**src/rtl/avalon_lag_reader.sv**
```systemverilog
// avalon_lag_reader: Avalon-MM read master that polls the CPU lag peripheral.
// Each poll reads word 0 (packed lags, shoot, enable) and publishes it on
// registered outputs with a one-cycle valid pulse and a change flag.
// Optional feature macro DEBUG_READ_EN: each poll also reads word 1 (debug
// word). Without it only word 0 is read and the debug outputs are tied to 0.
module avalon_lag_reader #(
    parameter int NUM_XCORRS     = 6,
    parameter int BITS_PER_XCORR = 5,
    parameter int POLL_PERIOD    = 1000,
    parameter int TIMEOUT        = 255
) (
    input  logic        clk,
    input  logic        reset_n,
    input  logic        poll_en,
    output logic        avm_address,
    output logic        avm_read,
    input  logic [31:0] avm_readdata,
    input  logic        avm_waitrequest,
    input  logic        avm_readdatavalid,
    output logic [29:0] lags,
    output logic        shoot,
    output logic        enable_flag,
    output logic        lags_valid,
    output logic        lags_changed,
    output logic [31:0] debug_word,
    output logic        debug_valid,
    output logic        busy,
    output logic        timeout_err
);

    localparam int LAG_W  = NUM_XCORRS * BITS_PER_XCORR;
    localparam int PCNT_W = $clog2(POLL_PERIOD + 1);
    localparam int TCNT_W = $clog2(TIMEOUT + 1);

    localparam logic [PCNT_W-1:0] P_LAST   = PCNT_W'(POLL_PERIOD - 1);
    localparam logic [TCNT_W-1:0] T_MAX    = TCNT_W'(TIMEOUT);
    localparam logic [29:0]       LAG_MASK = 30'((64'd1 << LAG_W) - 64'd1);

    typedef enum logic [2:0] {
        S_IDLE  = 3'd0,
        S_WAIT  = 3'd1,
        S_REQ0  = 3'd2,
        S_DATA0 = 3'd3,
        S_REQ1  = 3'd4,
        S_DATA1 = 3'd5
    } state_t;

`ifdef DEBUG_READ_EN
    localparam state_t NEXT0 = S_REQ1;
`else
    localparam state_t NEXT0 = S_WAIT;
`endif

    state_t              state_q;
    state_t              state_d;
    logic [PCNT_W-1:0]   pcnt_q;
    logic [TCNT_W-1:0]   tcnt_q;
    logic                tmo_hit;
    logic                tmo;
    logic                cap0;
    logic [31:0]         word_p0;

    assign tmo_hit = (tcnt_q == T_MAX);

    // State register
    always_ff @(posedge clk or negedge reset_n) begin
        if (!reset_n) begin
            state_q <= S_IDLE;
        end else begin
            state_q <= state_d;
        end
    end

`ifdef DEBUG_READ_EN
    logic        cap1;
    logic [31:0] dbg_p0;

    // Next-state logic, including the debug-word read phases
    always_comb begin
        state_d = state_q;
        cap0    = 1'b0;
        cap1    = 1'b0;
        tmo     = 1'b0;
        case (state_q)
            S_IDLE:  if (poll_en) state_d = S_REQ0;
            S_WAIT: begin
                if (!poll_en)              state_d = S_IDLE;
                else if (pcnt_q == P_LAST) state_d = S_REQ0;
            end
            S_REQ0: begin
                if (tmo_hit) begin
                    tmo     = 1'b1;
                    state_d = S_WAIT;
                end else if (!avm_waitrequest) begin
                    if (avm_readdatavalid) begin
                        cap0    = 1'b1;
                        state_d = NEXT0;
                    end else begin
                        state_d = S_DATA0;
                    end
                end
            end
            S_DATA0: begin
                if (tmo_hit) begin
                    tmo     = 1'b1;
                    state_d = S_WAIT;
                end else if (avm_readdatavalid) begin
                    cap0    = 1'b1;
                    state_d = NEXT0;
                end
            end
            S_REQ1: begin
                if (tmo_hit) begin
                    tmo     = 1'b1;
                    state_d = S_WAIT;
                end else if (!avm_waitrequest) begin
                    if (avm_readdatavalid) begin
                        cap1    = 1'b1;
                        state_d = S_WAIT;
                    end else begin
                        state_d = S_DATA1;
                    end
                end
            end
            S_DATA1: begin
                if (tmo_hit) begin
                    tmo     = 1'b1;
                    state_d = S_WAIT;
                end else if (avm_readdatavalid) begin
                    cap1    = 1'b1;
                    state_d = S_WAIT;
                end
            end
            default: state_d = S_IDLE;
        endcase
    end

    // Debug word capture and its one-cycle valid pulse
    always_ff @(posedge clk or negedge reset_n) begin
        if (!reset_n) begin
            dbg_p0      <= '0;
            debug_valid <= 1'b0;
        end else begin
            debug_valid <= cap1;
            if (cap1) dbg_p0 <= avm_readdata;
        end
    end

    assign debug_word = dbg_p0;
`else
    // Next-state logic, lag word only
    always_comb begin
        state_d = state_q;
        cap0    = 1'b0;
        tmo     = 1'b0;
        case (state_q)
            S_IDLE:  if (poll_en) state_d = S_REQ0;
            S_WAIT: begin
                if (!poll_en)              state_d = S_IDLE;
                else if (pcnt_q == P_LAST) state_d = S_REQ0;
            end
            S_REQ0: begin
                if (tmo_hit) begin
                    tmo     = 1'b1;
                    state_d = S_WAIT;
                end else if (!avm_waitrequest) begin
                    if (avm_readdatavalid) begin
                        cap0    = 1'b1;
                        state_d = NEXT0;
                    end else begin
                        state_d = S_DATA0;
                    end
                end
            end
            S_DATA0: begin
                if (tmo_hit) begin
                    tmo     = 1'b1;
                    state_d = S_WAIT;
                end else if (avm_readdatavalid) begin
                    cap0    = 1'b1;
                    state_d = NEXT0;
                end
            end
            default: state_d = S_IDLE;
        endcase
    end

    assign debug_word  = 32'd0;
    assign debug_valid = 1'b0;
`endif

    // Bus outputs and busy decoded from the current state
    always_comb begin
        avm_read    = 1'b0;
        avm_address = 1'b0;
        busy        = 1'b1;
        case (state_q)
            S_IDLE, S_WAIT: busy = 1'b0;
            S_REQ0:         avm_read = 1'b1;
`ifdef DEBUG_READ_EN
            S_REQ1: begin
                avm_read    = 1'b1;
                avm_address = 1'b1;
            end
`endif
            default: ;
        endcase
    end

    // Poll period counter: runs only while staying in WAIT, saturates at terminal
    always_ff @(posedge clk or negedge reset_n) begin
        if (!reset_n) begin
            pcnt_q <= '0;
        end else if (state_q == S_WAIT && state_d == S_WAIT) begin
            if (pcnt_q != P_LAST) pcnt_q <= pcnt_q + PCNT_W'(1);
        end else begin
            pcnt_q <= '0;
        end
    end

    // Bus-phase timeout counter: cleared on every state change, saturating
    always_ff @(posedge clk or negedge reset_n) begin
        if (!reset_n) begin
            tcnt_q <= '0;
        end else if (state_d != state_q) begin
            tcnt_q <= '0;
        end else if (busy && tcnt_q != T_MAX) begin
            tcnt_q <= tcnt_q + TCNT_W'(1);
        end
    end

    // Lag word capture, valid/changed pulses and sticky timeout flag
    always_ff @(posedge clk or negedge reset_n) begin
        if (!reset_n) begin
            word_p0      <= '0;
            lags_valid   <= 1'b0;
            lags_changed <= 1'b0;
            timeout_err  <= 1'b0;
        end else begin
            lags_valid   <= cap0;
            lags_changed <= cap0 && (avm_readdata != word_p0);
            if (cap0) word_p0    <= avm_readdata;
            if (tmo)  timeout_err <= 1'b1;
        end
    end

    assign lags        = word_p0[29:0] & LAG_MASK;
    assign shoot       = word_p0[30];
    assign enable_flag = word_p0[31];

endmodule
```
**config.mk**
```make
export PLATFORM = ihp-sg13g2
export DESIGN_NAME = avalon_lag_reader
export DESIGN_NICKNAME = d
export VERILOG_FILES = /design/src/rtl/avalon_lag_reader.sv
export SDC_FILE = /design/constraint.sdc
export NUM_CORES = 1
export LEC_CHECK = 0
export BUFFER_PORTS_ARGS = -buffer_cell sg13g2_buf_2
export CAP_MARGIN = 10
export CORE_ASPECT_RATIO = 0.6
export CORE_MARGIN = 35
export CORE_UTILIZATION = 46
export CTS_CLUSTER_SIZE = 6
export DETAILED_ROUTE_END_ITERATION = 8
export PLACE_DENSITY = 0.77
export SETUP_SLACK_MARGIN = 0.5
export SYNTH_ARGS = -nofsm -noshare
export SYNTH_HDL_FRONTEND = slang
export SYNTH_SLANG_ARGS = --single-unit
```
**constraint.sdc**
```tcl
create_clock -name clk -period 1.2 [get_ports clk]
set_clock_uncertainty 0.15 [all_clocks]
set_input_delay 0.18 -clock clk [delete_from_list [all_inputs] [get_ports clk]]
set_output_delay 0.18 -clock clk [all_outputs]
set_load 0.005 [all_outputs]
```
======== Yosys cells after proc, flatten, opt, wreduce, memory -nomap -nowiden ========
Cells that the tools add are included.
W data, S select, Z words.
storage, ports and cells
  flip-flop bits (word level) ............. 56
  input bits .............................. 37
  output and inout bits ................... 71
  logic and storage cells ................. 49
operators by class
  $add $sub $neg .......................... 2
  equality and inequality tests ........... 11
  mux-type cells .......................... 22
  reductions and logical operators ........ 7
operators with widths
  operator                 number
  $ne A32 B32 Y1           1
  $mux W3                  7
  $mux W10                 2
  $mux W8                  2
  $pmux W3 S4              1
  $add A10 B1 Y10 const B  1
  $eq A10 B10 Y1 const B   1
  $ne A10 B10 Y1 const B   1
  $add A8 B1 Y8 const B    1
  $eq A8 B8 Y1 const B     1
  $mux W1                  8
  $ne A8 B8 Y1 const B     1
  $eq A3 B1 Y1 const B     2
  $eq A3 B2 Y1 const B     2
  $reduce_or A2 Y1         2
  $logic_and A1 B1 Y1      3
  $logic_not A3 Y1         1
  $ne A3 B3 Y1             1
  $mux W2                  1
  $ne A2 B1 Y1 const B     1
  $pmux W1 S2              1
  $reduce_bool A2 Y1       1

======== Longest topological paths before layout ========
Gate-level depths: netlist of the first run.
  depth in word-level cells ............... 7
  depth in mapped cells ................... 6

======== Least setup slack after synthesis of the first run ========
Ideal clock, no wire load.
  kind .................................... flip-flop to flip-flop
  start point ............................. register tcnt_q[0]
  end point ............................... register word_p0[10]
  library setup time ...................... 0.122 ns
  data arrival time ....................... 0.913 ns
  slack ................................... 0.015 ns
  stages on the path, launching flop included .. 7
  period minus slack after synthesis ...... 1.185 ns
  path through ............................ dfrbpq_1 -> and4_2 -> a21oi_2 -> nand3_1 -> buf_8 -> buf_16 -> mux2_1
between the ends
  word-level cells in the longest chain between the ends .. 3
  elaborated cells between the ends (all ways) .. 4
  classes of those cells .................. eq/ne (1); mux (3)
RTL lines
  what                        RTL line  RTL
  from (decl)                 57        logic [TCNT_W-1:0] tcnt_q;
  from (signal assigned)      228       tcnt_q <= tcnt_q + TCNT_W'(1);
  $eq A8 B8 Y1 *              63        assign tmo_hit = (tcnt_q == T_MAX);
  $mux W1 (on tied branches)  176, 163
  $pmux W1 S2 *               156       case (state_q)
  to (signal assigned)        242       if (cap0) word_p0 <= avm_readdata;
  to (decl)                   61        logic [31:0] word_p0;
Every way passes the cells marked *; elsewhere a longest branch is shown, timed or not.
A chain may end at the register's enable or synchronous reset.

======== Worst setup path after layout of the first run ========
  start point ............................. register tcnt_q[6]
  end point ............................... register word_p0[0]
Same word-level chain as after synthesis.

==> impl_metrics.env, run 1 <==
export IMPL_status="finished with violations"
export IMPL_violations="negative hold slack, negative setup slack"
export IMPL_synth_distinct_cells=32
export IMPL_drv_fanout=0
export IMPL_clk_latency_ns=0.24
export IMPL_grt_start_max_net_pins=9
export IMPL_syn_inst=261
export IMPL_setup_violations=22
export IMPL_grt_use_metal3=0.08411
export IMPL_cts_sinks=55
export IMPL_vias=2267
export IMPL_cpPeakStageDelay_ns=0.20
export IMPL_final_nets=443
export IMPL_antenna_cells=0
export IMPL_rows=21
export IMPL_fp_dieArea_um2=31580
export IMPL_ant_nets=0
export IMPL_synth_area_um2=5200
export IMPL_reg2reg_depth=7
export IMPL_setup_worst_path_end="word_p0[0]"
export IMPL_worst_hold_slack_ns=-0.007199
export IMPL_routabilityCongestion=0.5380
export IMPL_r2r_slack_ns=-0.04
export IMPL_path_clk_slew_ns=0.06
export IMPL_crit_slowest_cell="dfrbpq_2"
export IMPL_crit_arrival_ns=1.21
export IMPL_root_buffer="buf_4"
export IMPL_stdcell_area_um2=7437
export IMPL_overflow=0
export IMPL_rr_endpoint="word_p0[0]"
export IMPL_grtUsagemetal4=0
export IMPL_worstPathMaxFanout=3
export IMPL_maxSlewHeadroom=0.9095
export IMPL_crit_chain="and4_2 > a21oi_2 > nand3_1 > buf_8 > buf_1 > buf_2 > mux2_2"
export IMPL_path_class="reg -> reg"
export IMPL_grt_usage=0.05294
export IMPL_tritoncts="done"
export IMPL_ff_latch_area_um2=2772
export IMPL_hp_class="in -> reg"
export IMPL_peakVddDrop_mv=11.34
export IMPL_layout_min_cycle_time_ns=1.242
export IMPL_core_um2=10860
export IMPL_layout_commonest_cell="buf_2"
export IMPL_grt_pass1_vias=2399
export IMPL_power_density_nw_per_um2=1022
export IMPL_rsz0062_at_grt="true"
export IMPL_numCtsBuffers=9
export IMPL_clockBufferDepth=2
export IMPL_power_leakage_nw=289.5
export IMPL_cts_htree_levels=3
export IMPL_crit_buf_inv=3
export IMPL_drt_iter0_markers=79
export IMPL_mostFrequentLayoutCells="60 x buf_2, 43 x buf_1, 43 x dfrbpq_2, 36 x xnor2_1, 35 x buf_8"
export IMPL_cp_top_family="simple AND/OR/NAND/NOR gates"
export IMPL_start_util=0.4789
export IMPL_dr_pass1_iters=4
export IMPL_timing_final_crit_share=1.035
export IMPL_fillers=463
export IMPL_ys_seq_area_frac=0.5181
export IMPL_dp_hpwl_um=10230
export IMPL_drc=0
export IMPL_drive_gt1_frac=0.4526
export IMPL_max_cap_violations=0
export IMPL_grt_pass1_wl_um=18170
export IMPL_tap_cells=0
export IMPL_wl_um=13400
export IMPL_rr_startpoint="tcnt_q[6]"
export IMPL_fmax_mhz=805.2
export IMPL_syn_area_per_cell_um2=19.92
export IMPL_die_w_um=207.3
export IMPL_area_growth_pct=43.02
export IMPL_grt_metal2_usage=0.1321
export IMPL_busiest_layer="Metal2"
export IMPL_finalWorstSetupSlack_ns=-0.04200
export IMPL_multi_input_area_um2=2132
export IMPL_drv_slew=0
export IMPL_worstSetupPathDepth=7
export IMPL_ys_warn_count=1
export IMPL_placed_area_um2=6089
export IMPL_timing_final_hold_violations=5
export IMPL_antenna_found_initial=0
export IMPL_io_buffers=73
export IMPL_routedWlPerCell_um=32.61
export IMPL_synth_seq_cells=55
export IMPL_crit_path_start="tcnt_q[6]"
export IMPL_die_height_um=152.4
export IMPL_crit_path_end_kind="flip-flop"
export IMPL_critPathRequiredTime_ns=1.17
export IMPL_io_pins=108
export IMPL_startpoint_type="flip-flop"
export IMPL_viasPerCell=5.516
export IMPL_tns_ns=-0.2660
export IMPL_tightest_slew_ns=0.2270
==> synth_stat cells (all sizes together) <==
cell type  number  area share
nand2b          2      0.0035
nor4            3      0.0063
and2            3      0.0052
dfrbpq         55        0.52
nand4          13       0.027
tielo           1      0.0014
inv             5      0.0077
and3            1      0.0024
a21oi           8       0.015
nand2           5      0.0070
a22oi           1      0.0021
nand3           6       0.010
xnor2          36        0.10
nor2b           1      0.0017
or2             1      0.0017
o21ai           7       0.012
mux2           32        0.11
nor3            3      0.0052
or3             1      0.0024
a221oi          2      0.0056
nor2           19       0.027
nand3b          1      0.0024
buf            41       0.083
and4            7       0.020
xor2            7       0.020
==> timing repair <==
item                                   in CTS  in global routing
setup buffers                              17                 13
gates resized for setup                    90                 28
endpoints found under the hold margin      19                 26
setup endpoints to repair                  92                 92
pin swaps                                  17                 15
==> worst min path at each step <==
| stage | cells after the start | to | from | slack [ns] |
|---|---|---|---|---|
| after CTS | 2 | word_p0[5] | avm_readdata[5] | -0.01 |
| after floorplan | 1 | pcnt_q[0] | pcnt_q[0] | 0.11 |
| after global routing | 2 | word_p0[26] | avm_readdata[26] | -0.03 |
| after global placement | 1 | pcnt_q[0] | pcnt_q[0] | 0.13 |
| final | 2 | word_p0[26] | avm_readdata[26] | -0.007 |
| after detailed placement | 1 | pcnt_q[0] | pcnt_q[0] | 0.13 |
==> layer usage <==
metal	wire length, µm	share of wire
Metal2	7675	0.57
Metal5	0	0
Metal3	5519	0.41
Metal4	209	0.016
==> logic make-up (layout without fill, tap and decap cells) <==
logic type,Yosys count,count (layout),synth area share
AOI/OAI and AO/OA,18,18,0.03488
xor gates and xnor gates,43,43,0.1200
buffers and inverters,46,163,0.09037
DFF,55,55,0.5181
muxes,32,32,0.1131
other,1,34,0.001396
and+or+nand+nor,66,66,0.1221
==> state kept, by name (all words and copies together), names as in the netlist <==
| name | cells |
|---|---|
| word_p0 | 32 |
| pcnt_q | 10 |
| tcnt_q | 8 |
| state_q | 2 |
| lags_changed | 1 |
| lags_valid | 1 |
| timeout_err | 1 |
==> power by group <==
| group | internal, mW | switching (mW) |
|---|---|---|
| Sequential | 3.43 | 0.432 |
| Combinational | 2.05 | 0.948 |
| Clock | 0.336 | 0.403 |
==> layout make-up <==
cell class / instances / share of cell area
flip-flops and latches: 55 / 0.3728
multi-input cells: 159 / 0.2867
tie cells: 34 / 0.03318
inverters: 5 / 0.006099
repair buffers: 142 / 0.2771
clock buffers: 15 / 0.02342
clock inverters: 1 / 0.0007319
==> through the flow <==
| stage | setup WS (ns) | util | cells | power (mW) |
|---|---|---|---|---|
| after floorplan | 0.05132 | - | 294 | 4.730 |
| after global placement | -0.01563 | 0.5607 | 365 | 5.469 |
| after detailed placement | -0.04082 | 0.5607 | 365 | 5.526 |
| after CTS | -0.02359 | 0.6476 | 398 | 7.214 |
| after global routing | -0.08216 | 0.6849 | 411 | 7.927 |
| final | -0.04200 | 0.6849 | 411 | 7.599 |
Note: power is estimated with default switching activity, not from simulation.
==> run 2, diff against run 1 <==
Settings changed: CORE_UTILIZATION 46 to 47, CTS_BUF_LIST set to sg13g2_buf_4, PLACE_DENSITY 0.77 to 0.79.
==> run 2 against run 1 <==
Compared with the run above:
- the run ends with negative hold slack unresolved
- combinational power decreased by 11%
- first-iteration DRC count increased by 59%
- setup slack better by 0.061 ns
- global-route usage is 0.097 points lower
- clock power is 4.9% lower
- sequential cell count stayed put
- sequential share of layout area rose by 1.5 points
- design area is 3.8% lower
- count of clock-buffer cells in the layout decreased by 6
- critical path type unchanged
==> impl_metrics.env, run 2 (synthesized netlist as in run 1, its figures left out) <==
export IMPL_status="finished with violations"
export IMPL_violations="negative hold slack"
export IMPL_hold_start="avm_readdata[6]"
export IMPL_path_clk_slew_ns=0.05
export IMPL_pwr_share_seq=0.536
export IMPL_rsz0062_at_grt="true"
export IMPL_peakVddDrop_mv=10.99
export IMPL_drc=0
export IMPL_io_buffers=73
export IMPL_swShare=0.2330
export IMPL_fmax_mhz=847.0
export IMPL_crit_arrival_ns=1.16
export IMPL_numCtsBuffers=9
export IMPL_clockBufferDepth=2
export IMPL_multi_input_area_um2=2126
export IMPL_core_um2=10230
export IMPL_power_density_nw_per_um2=1012
export IMPL_metal3_length_um=5776
export IMPL_drv_fanout=0
export IMPL_tap_cells=0
export IMPL_top_register="word_p0"
export IMPL_timing_final_hold_violations=23
export IMPL_worst_hold_slack_ns=-0.01150
export IMPL_maxSlewHeadroom=0.9107
export IMPL_worstPathMaxFanout=7
export IMPL_clock_power_share=0.097
export IMPL_place_inst=363
export IMPL_drive_gt1_frac=0.4420
export IMPL_vias=2167
export IMPL_power_leakage_nw=252.9
export IMPL_ant_nets=0
export IMPL_r2r_slack_ns=0.02
export IMPL_grt_pass1_vias=2369
export IMPL_reg_largest_list="word_p0 (32), pcnt_q (10), tcnt_q (8)"
export IMPL_fp_dieArea_um2=31170
export IMPL_drt_iter0_markers=126
export IMPL_ff_latch_area_um2=2776
export IMPL_startpoint_type="flip-flop"
export IMPL_grt_start_max_net_pins=9
export IMPL_largest_reg_flops=32
export IMPL_wl_um=12820
export IMPL_die_w_um=205.8
export IMPL_timing_final_crit_share=0.9839
export IMPL_mostFrequentLayoutCells="57 x buf_2, 45 x dfrbpq_2, 39 x buf_1, 36 x xnor2_1, 35 x buf_8"
export IMPL_routedWlPerCell_um=31.65
export IMPL_min_to="word_p0[6]"
export IMPL_clk_latency_ns=0.24
export IMPL_root_buffer="buf_4"
export IMPL_fillers=471
export IMPL_cts_htree_levels=3
export IMPL_area_growth_pct=37.58
export IMPL_hold_path_cell_count=2
export IMPL_dp_hpwl_um=10110
export IMPL_viasPerCell=5.351
export IMPL_total_power_mw=7.242
export IMPL_final_cells=405
export IMPL_stdcell_area_um2=7154
export IMPL_io_pins=108
export IMPL_layout_min_cycle_time_ns=1.181
export IMPL_drv_slew=0
export IMPL_fin_util=0.6991
export IMPL_final_nets=437
export IMPL_setup_violations=0
export IMPL_route_metal4_wl_um=110
export IMPL_critPathRequiredTime_ns=1.18
export IMPL_rows=20
export IMPL_grt_pass1_wl_um=17970
export IMPL_wl_metal2_um=6929
export IMPL_dr_pass1_iters=4
export IMPL_reg2reg_depth=5
export IMPL_placed_area_um2=6089
export IMPL_routabilityCongestion=0.5424
export IMPL_p_switching_mw=1.687
export IMPL_p_comb_frac=0.367
export IMPL_path_class="reg -> reg"
export IMPL_antenna_cells=0
export IMPL_start_util=0.5082
export IMPL_cts_sinks=55
export IMPL_hp_class="in -> reg"
export IMPL_crit_path_end_kind="flip-flop"
export IMPL_die_height_um=151.5
export IMPL_tightest_slew_ns=0.2240
export IMPL_rr_startpoint="tcnt_q[0]"
export IMPL_rr_endpoint="tcnt_q[5]"
export IMPL_max_cap_violations=0
export IMPL_tritoncts="done"
export IMPL_grt_usage=0.05196
export IMPL_overflow=0
export IMPL_intPower_mw=5.554
export IMPL_layout_commonest_cell="buf_2"
export IMPL_antenna_found_initial=0
## run 2: changes by cell type in the layout (fill, tap and decap cells not counted), moves of 2 or more
| cell | previous run | this run |
|---|---|---|
| dfrbpq_2 | 43 | 45 |
| buf_16 | 9 | 3 |
| nor2_2 | 10 | 12 |
| nor2_1 | 9 | 7 |
| buf_2 | 60 | 57 |
| dfrbpq_1 | 12 | 10 |
| buf_1 | 43 | 39 |
| inv_1 | 4 | 10 |
## run 2: metal layers
metal   GRT usage  part of all wire
Metal5          0                 0
Metal4          0            0.0086
Metal3    0.08909              0.45
Metal2     0.1216              0.54
## run 2: power groups by stage
stage          Clock, mW  Combinational, mW  Sequential, mW
2_1_floorplan          0               1.05            3.67
3_3_place_gp           0               1.74            3.70
3_5_place_dp           0               1.79            3.72
4_1_cts            0.720               1.97            3.79
5_1_grt            0.780               2.84            3.93
6_report           0.703               2.66            3.88
## run 2: what timing repair did
item,CTS,global route
setup buffers,17,9
pin swaps,12,15
hold endpoints to repair,30,33
endpoints found under the setup margin,92,92
resized for setup,60,39
## run 2: area by class of cell
class / count / share of cell area
tie cells: 34 / 0.03449
clock buffers: 9 / 0.01826
multi-input cells: 159 / 0.2972
clock inverters: 7 / 0.005326
repair buffers: 136 / 0.2503
inverters: 5 / 0.006340
flip-flops and latches: 55 / 0.3880
## run 2: critical path, stage by stage, from the launching register on
cell      delay [ns]
dfrbpq_2        0.19
buf_1           0.14
and4_1          0.22
and2_1          0.14
and4_1          0.18
nor3_2          0.04
## run 2: worst max-delay path by stage
stage,start,slack [ns],to,depth (start not counted)
3_3_place_gp,avm_readdata[22],0.03,lags_changed,5
6_report,tcnt_q[0],0.02,tcnt_q[5],5
5_1_grt,tcnt_q[4],-0.02,word_p0[3],6
2_1_floorplan,tcnt_q[0],0.05,word_p0[10],6
3_5_place_dp,avm_readdata[11],-0.02,lags_changed,5
4_1_cts,pcnt_q[8],0.03,tcnt_q[1],5
## run 2: metrics by stage
stage,setup WS (ns),TNS (ns)
2_1_floorplan,0.05132,0
3_3_place_gp,0.03019,0
3_5_place_dp,-0.01713,-0.01713
4_1_cts,0.02830,0
5_1_grt,-0.02299,-0.1865
6_report,0.01932,0
==> run 3, diff against run 2 <==
Settings changed: RECOVER_POWER set to 50.
==> run 3 against run 2 <==
Compared with the run above:
- the run still ends with negative hold slack unresolved
- critical path type unchanged
- maximum frequency rose by 0.61%
- combinational power about the same
- hold slack improved by 0.0039 ns
- sequential cell count did not move
- design area shrank 0.56%
- highest routed layer unchanged
- critical endpoint is now word_p0[3]
- first-iteration DRC count decreased by 4.0%
- total power down 0.41%
- cell count did not move
==> impl_metrics.env, run 3 (synthesized netlist as in run 1, its figures left out) <==
export IMPL_cts_htree_levels=3
export IMPL_largest_reg_flops=32
export IMPL_tap_cells=0
export IMPL_worstPathMaxFanout=8
export IMPL_peakVddDrop_mv=10.98
export IMPL_die_height_um=151.5
export IMPL_maxSlewHeadroom=0.9024
export IMPL_antenna_cells=0
export IMPL_clk_latency_ns=0.24
export IMPL_viasPerCell=5.356
export IMPL_setup_violations=0
export IMPL_fin_util=0.6952
export IMPL_critPathRequiredTime_ns=1.17
export IMPL_r2r_slack_ns=0.03
export IMPL_grt_pass1_vias=2369
export IMPL_reg_largest_list="word_p0 (32), pcnt_q (10), tcnt_q (8)"
export IMPL_numCtsBuffers=9
export IMPL_die_w_um=205.8
export IMPL_placed_area_um2=6089
export IMPL_power_density_nw_per_um2=1014
export IMPL_area_growth_pct=36.81
export IMPL_crit_arrival_ns=1.14
export IMPL_rows=20
export IMPL_status="finished with violations"
export IMPL_path_common_cell="buf_8"
export IMPL_layout_min_cycle_time_ns=1.173
export IMPL_final_nets=437
export IMPL_grt_usage=0.05196
export IMPL_core_um2=10230
export IMPL_fmax_mhz=852.2
export IMPL_crit_chain="and4_2 > a21oi_2 > nand3_1 > buf_8 > buf_8 > mux2_2"
export IMPL_ant_nets=0
export IMPL_stdcell_area_um2=7114
export IMPL_io_pins=108
export IMPL_rr_startpoint="tcnt_q[7]"
export IMPL_startpoint_type="flip-flop"
export IMPL_wl_um=12800
export IMPL_path_class="reg -> reg"
export IMPL_grt_start_max_net_pins=9
export IMPL_root_buffer="buf_4"
export IMPL_mostFrequentLayoutCells="52 x buf_2, 46 x buf_1, 41 x dfrbpq_2, 36 x xnor2_1"
export IMPL_cts_sinks=55
export IMPL_top_register="word_p0"
export IMPL_power_leakage_nw=252.6
export IMPL_rr_endpoint="word_p0[3]"
export IMPL_fp_dieArea_um2=31170
export IMPL_overflow=0
export IMPL_io_buffers=73
export IMPL_rsz0062_at_grt="true"
export IMPL_drt_iter0_markers=121
export IMPL_worst_hold_slack_ns=-0.007555
export IMPL_reg2reg_depth=6
export IMPL_path_clk_slew_ns=0.05
export IMPL_timing_final_crit_share=0.9779
export IMPL_dr_pass1_iters=4
export IMPL_routabilityCongestion=0.5424
export IMPL_crit_path_start="tcnt_q[7]"
export IMPL_layout_commonest_cell="buf_2"
export IMPL_tritoncts="done"
export IMPL_tightest_slew_ns=0.2448
export IMPL_vias=2169
export IMPL_drive_gt1_frac=0.4148
export IMPL_antenna_found_initial=0
export IMPL_routedWlPerCell_um=31.60
export IMPL_cpPeakStageDelay_ns=0.20
export IMPL_crit_slowest_cell="dfrbpq_2"
export IMPL_drc=0
export IMPL_hp_class="in -> reg"
export IMPL_drv_fanout=0
export IMPL_grt_pass1_wl_um=17970
export IMPL_drv_slew=0
export IMPL_clockBufferDepth=2
export IMPL_timing_final_hold_violations=15
export IMPL_crit_path_end_kind="flip-flop"
export IMPL_violations="negative hold slack"
export IMPL_max_cap_violations=0
export IMPL_setup_worst_path_end="word_p0[3]"
export IMPL_dp_hpwl_um=10110
export IMPL_start_util=0.5082
run 3: cell types whose count changed in the layout (fill, tap and decap cells not counted):
| cell | before | now |
|---|---|---|
| buf_2 | 57 | 52 |
| dfrbpq_1 | 10 | 14 |
| buf_1 | 39 | 46 |
| buf_8 | 35 | 34 |
| dfrbpq_2 | 45 | 41 |
| buf_4 | 11 | 10 |
run 3: worst min-delay path by stage:
stage                          start           to  slack, ns  cells after the start
detailed placement         pcnt_q[0]    pcnt_q[0]       0.13                      1
finish               avm_readdata[6]   word_p0[6]     -0.008                      2
CTS                 avm_readdata[26]  word_p0[26]      -0.02                      2
floorplan                  pcnt_q[0]    pcnt_q[0]       0.11                      1
global placement           pcnt_q[0]    pcnt_q[0]       0.12                      1
global route        avm_readdata[29]  word_p0[29]      -0.04                      2
run 3: worst max-delay path: cells and delay by family (launching register included):
family                 cells  cell delay [ns]
muxes                      1             0.18
DFF                        1             0.20
buffers and inverters      2             0.20
AOI/OAI and AO/OA          1             0.07
and+or+nand+nor            2             0.26
run 3: power breakdown:
part | internal, mW | switching [mW]
clock network | 0.295 | 0.407
registers | 3.42 | 0.450
logic | 1.82 | 0.822
run 3: layer usage:
layer	wire length, µm	GRT usage	vias up
Metal5	0	0	-
Metal4	147	0	0
Metal3	5772	0.08909	28
Metal2	6877	0.1216	980
Metal1	-	-	1161
run 3: layout make-up:
class                      count  area [µm²]
fill                         482        3119
sequential                    55        2769
multi-input combinational    159        2126
timing repair buffer         136        1758
tie                           34       246.8
clock buffer                   9       130.6
inverter                       5       45.36
clock inverter                 7       38.10
run 3: timing repair:
item                                   4_1_cts  5_1_grt
gates resized for setup                     60       39
pin swaps                                   12       15
endpoints found under the hold margin       30       33
setup endpoints to repair                   92       92
setup buffers                               17        9
run 3: metrics by stage:
stage                     total power, mW  worst slack (ns)  instances  setup TNS (ns)
after global placement              5.443           0.03019        363               0
after detailed placement            5.508          -0.01713        363        -0.01713
final                               7.212           0.02653        405               0
after global routing                7.526          -0.02295        405         -0.1865
after CTS                           6.482           0.02830        396               0
after floorplan                     4.730           0.05132        294               0
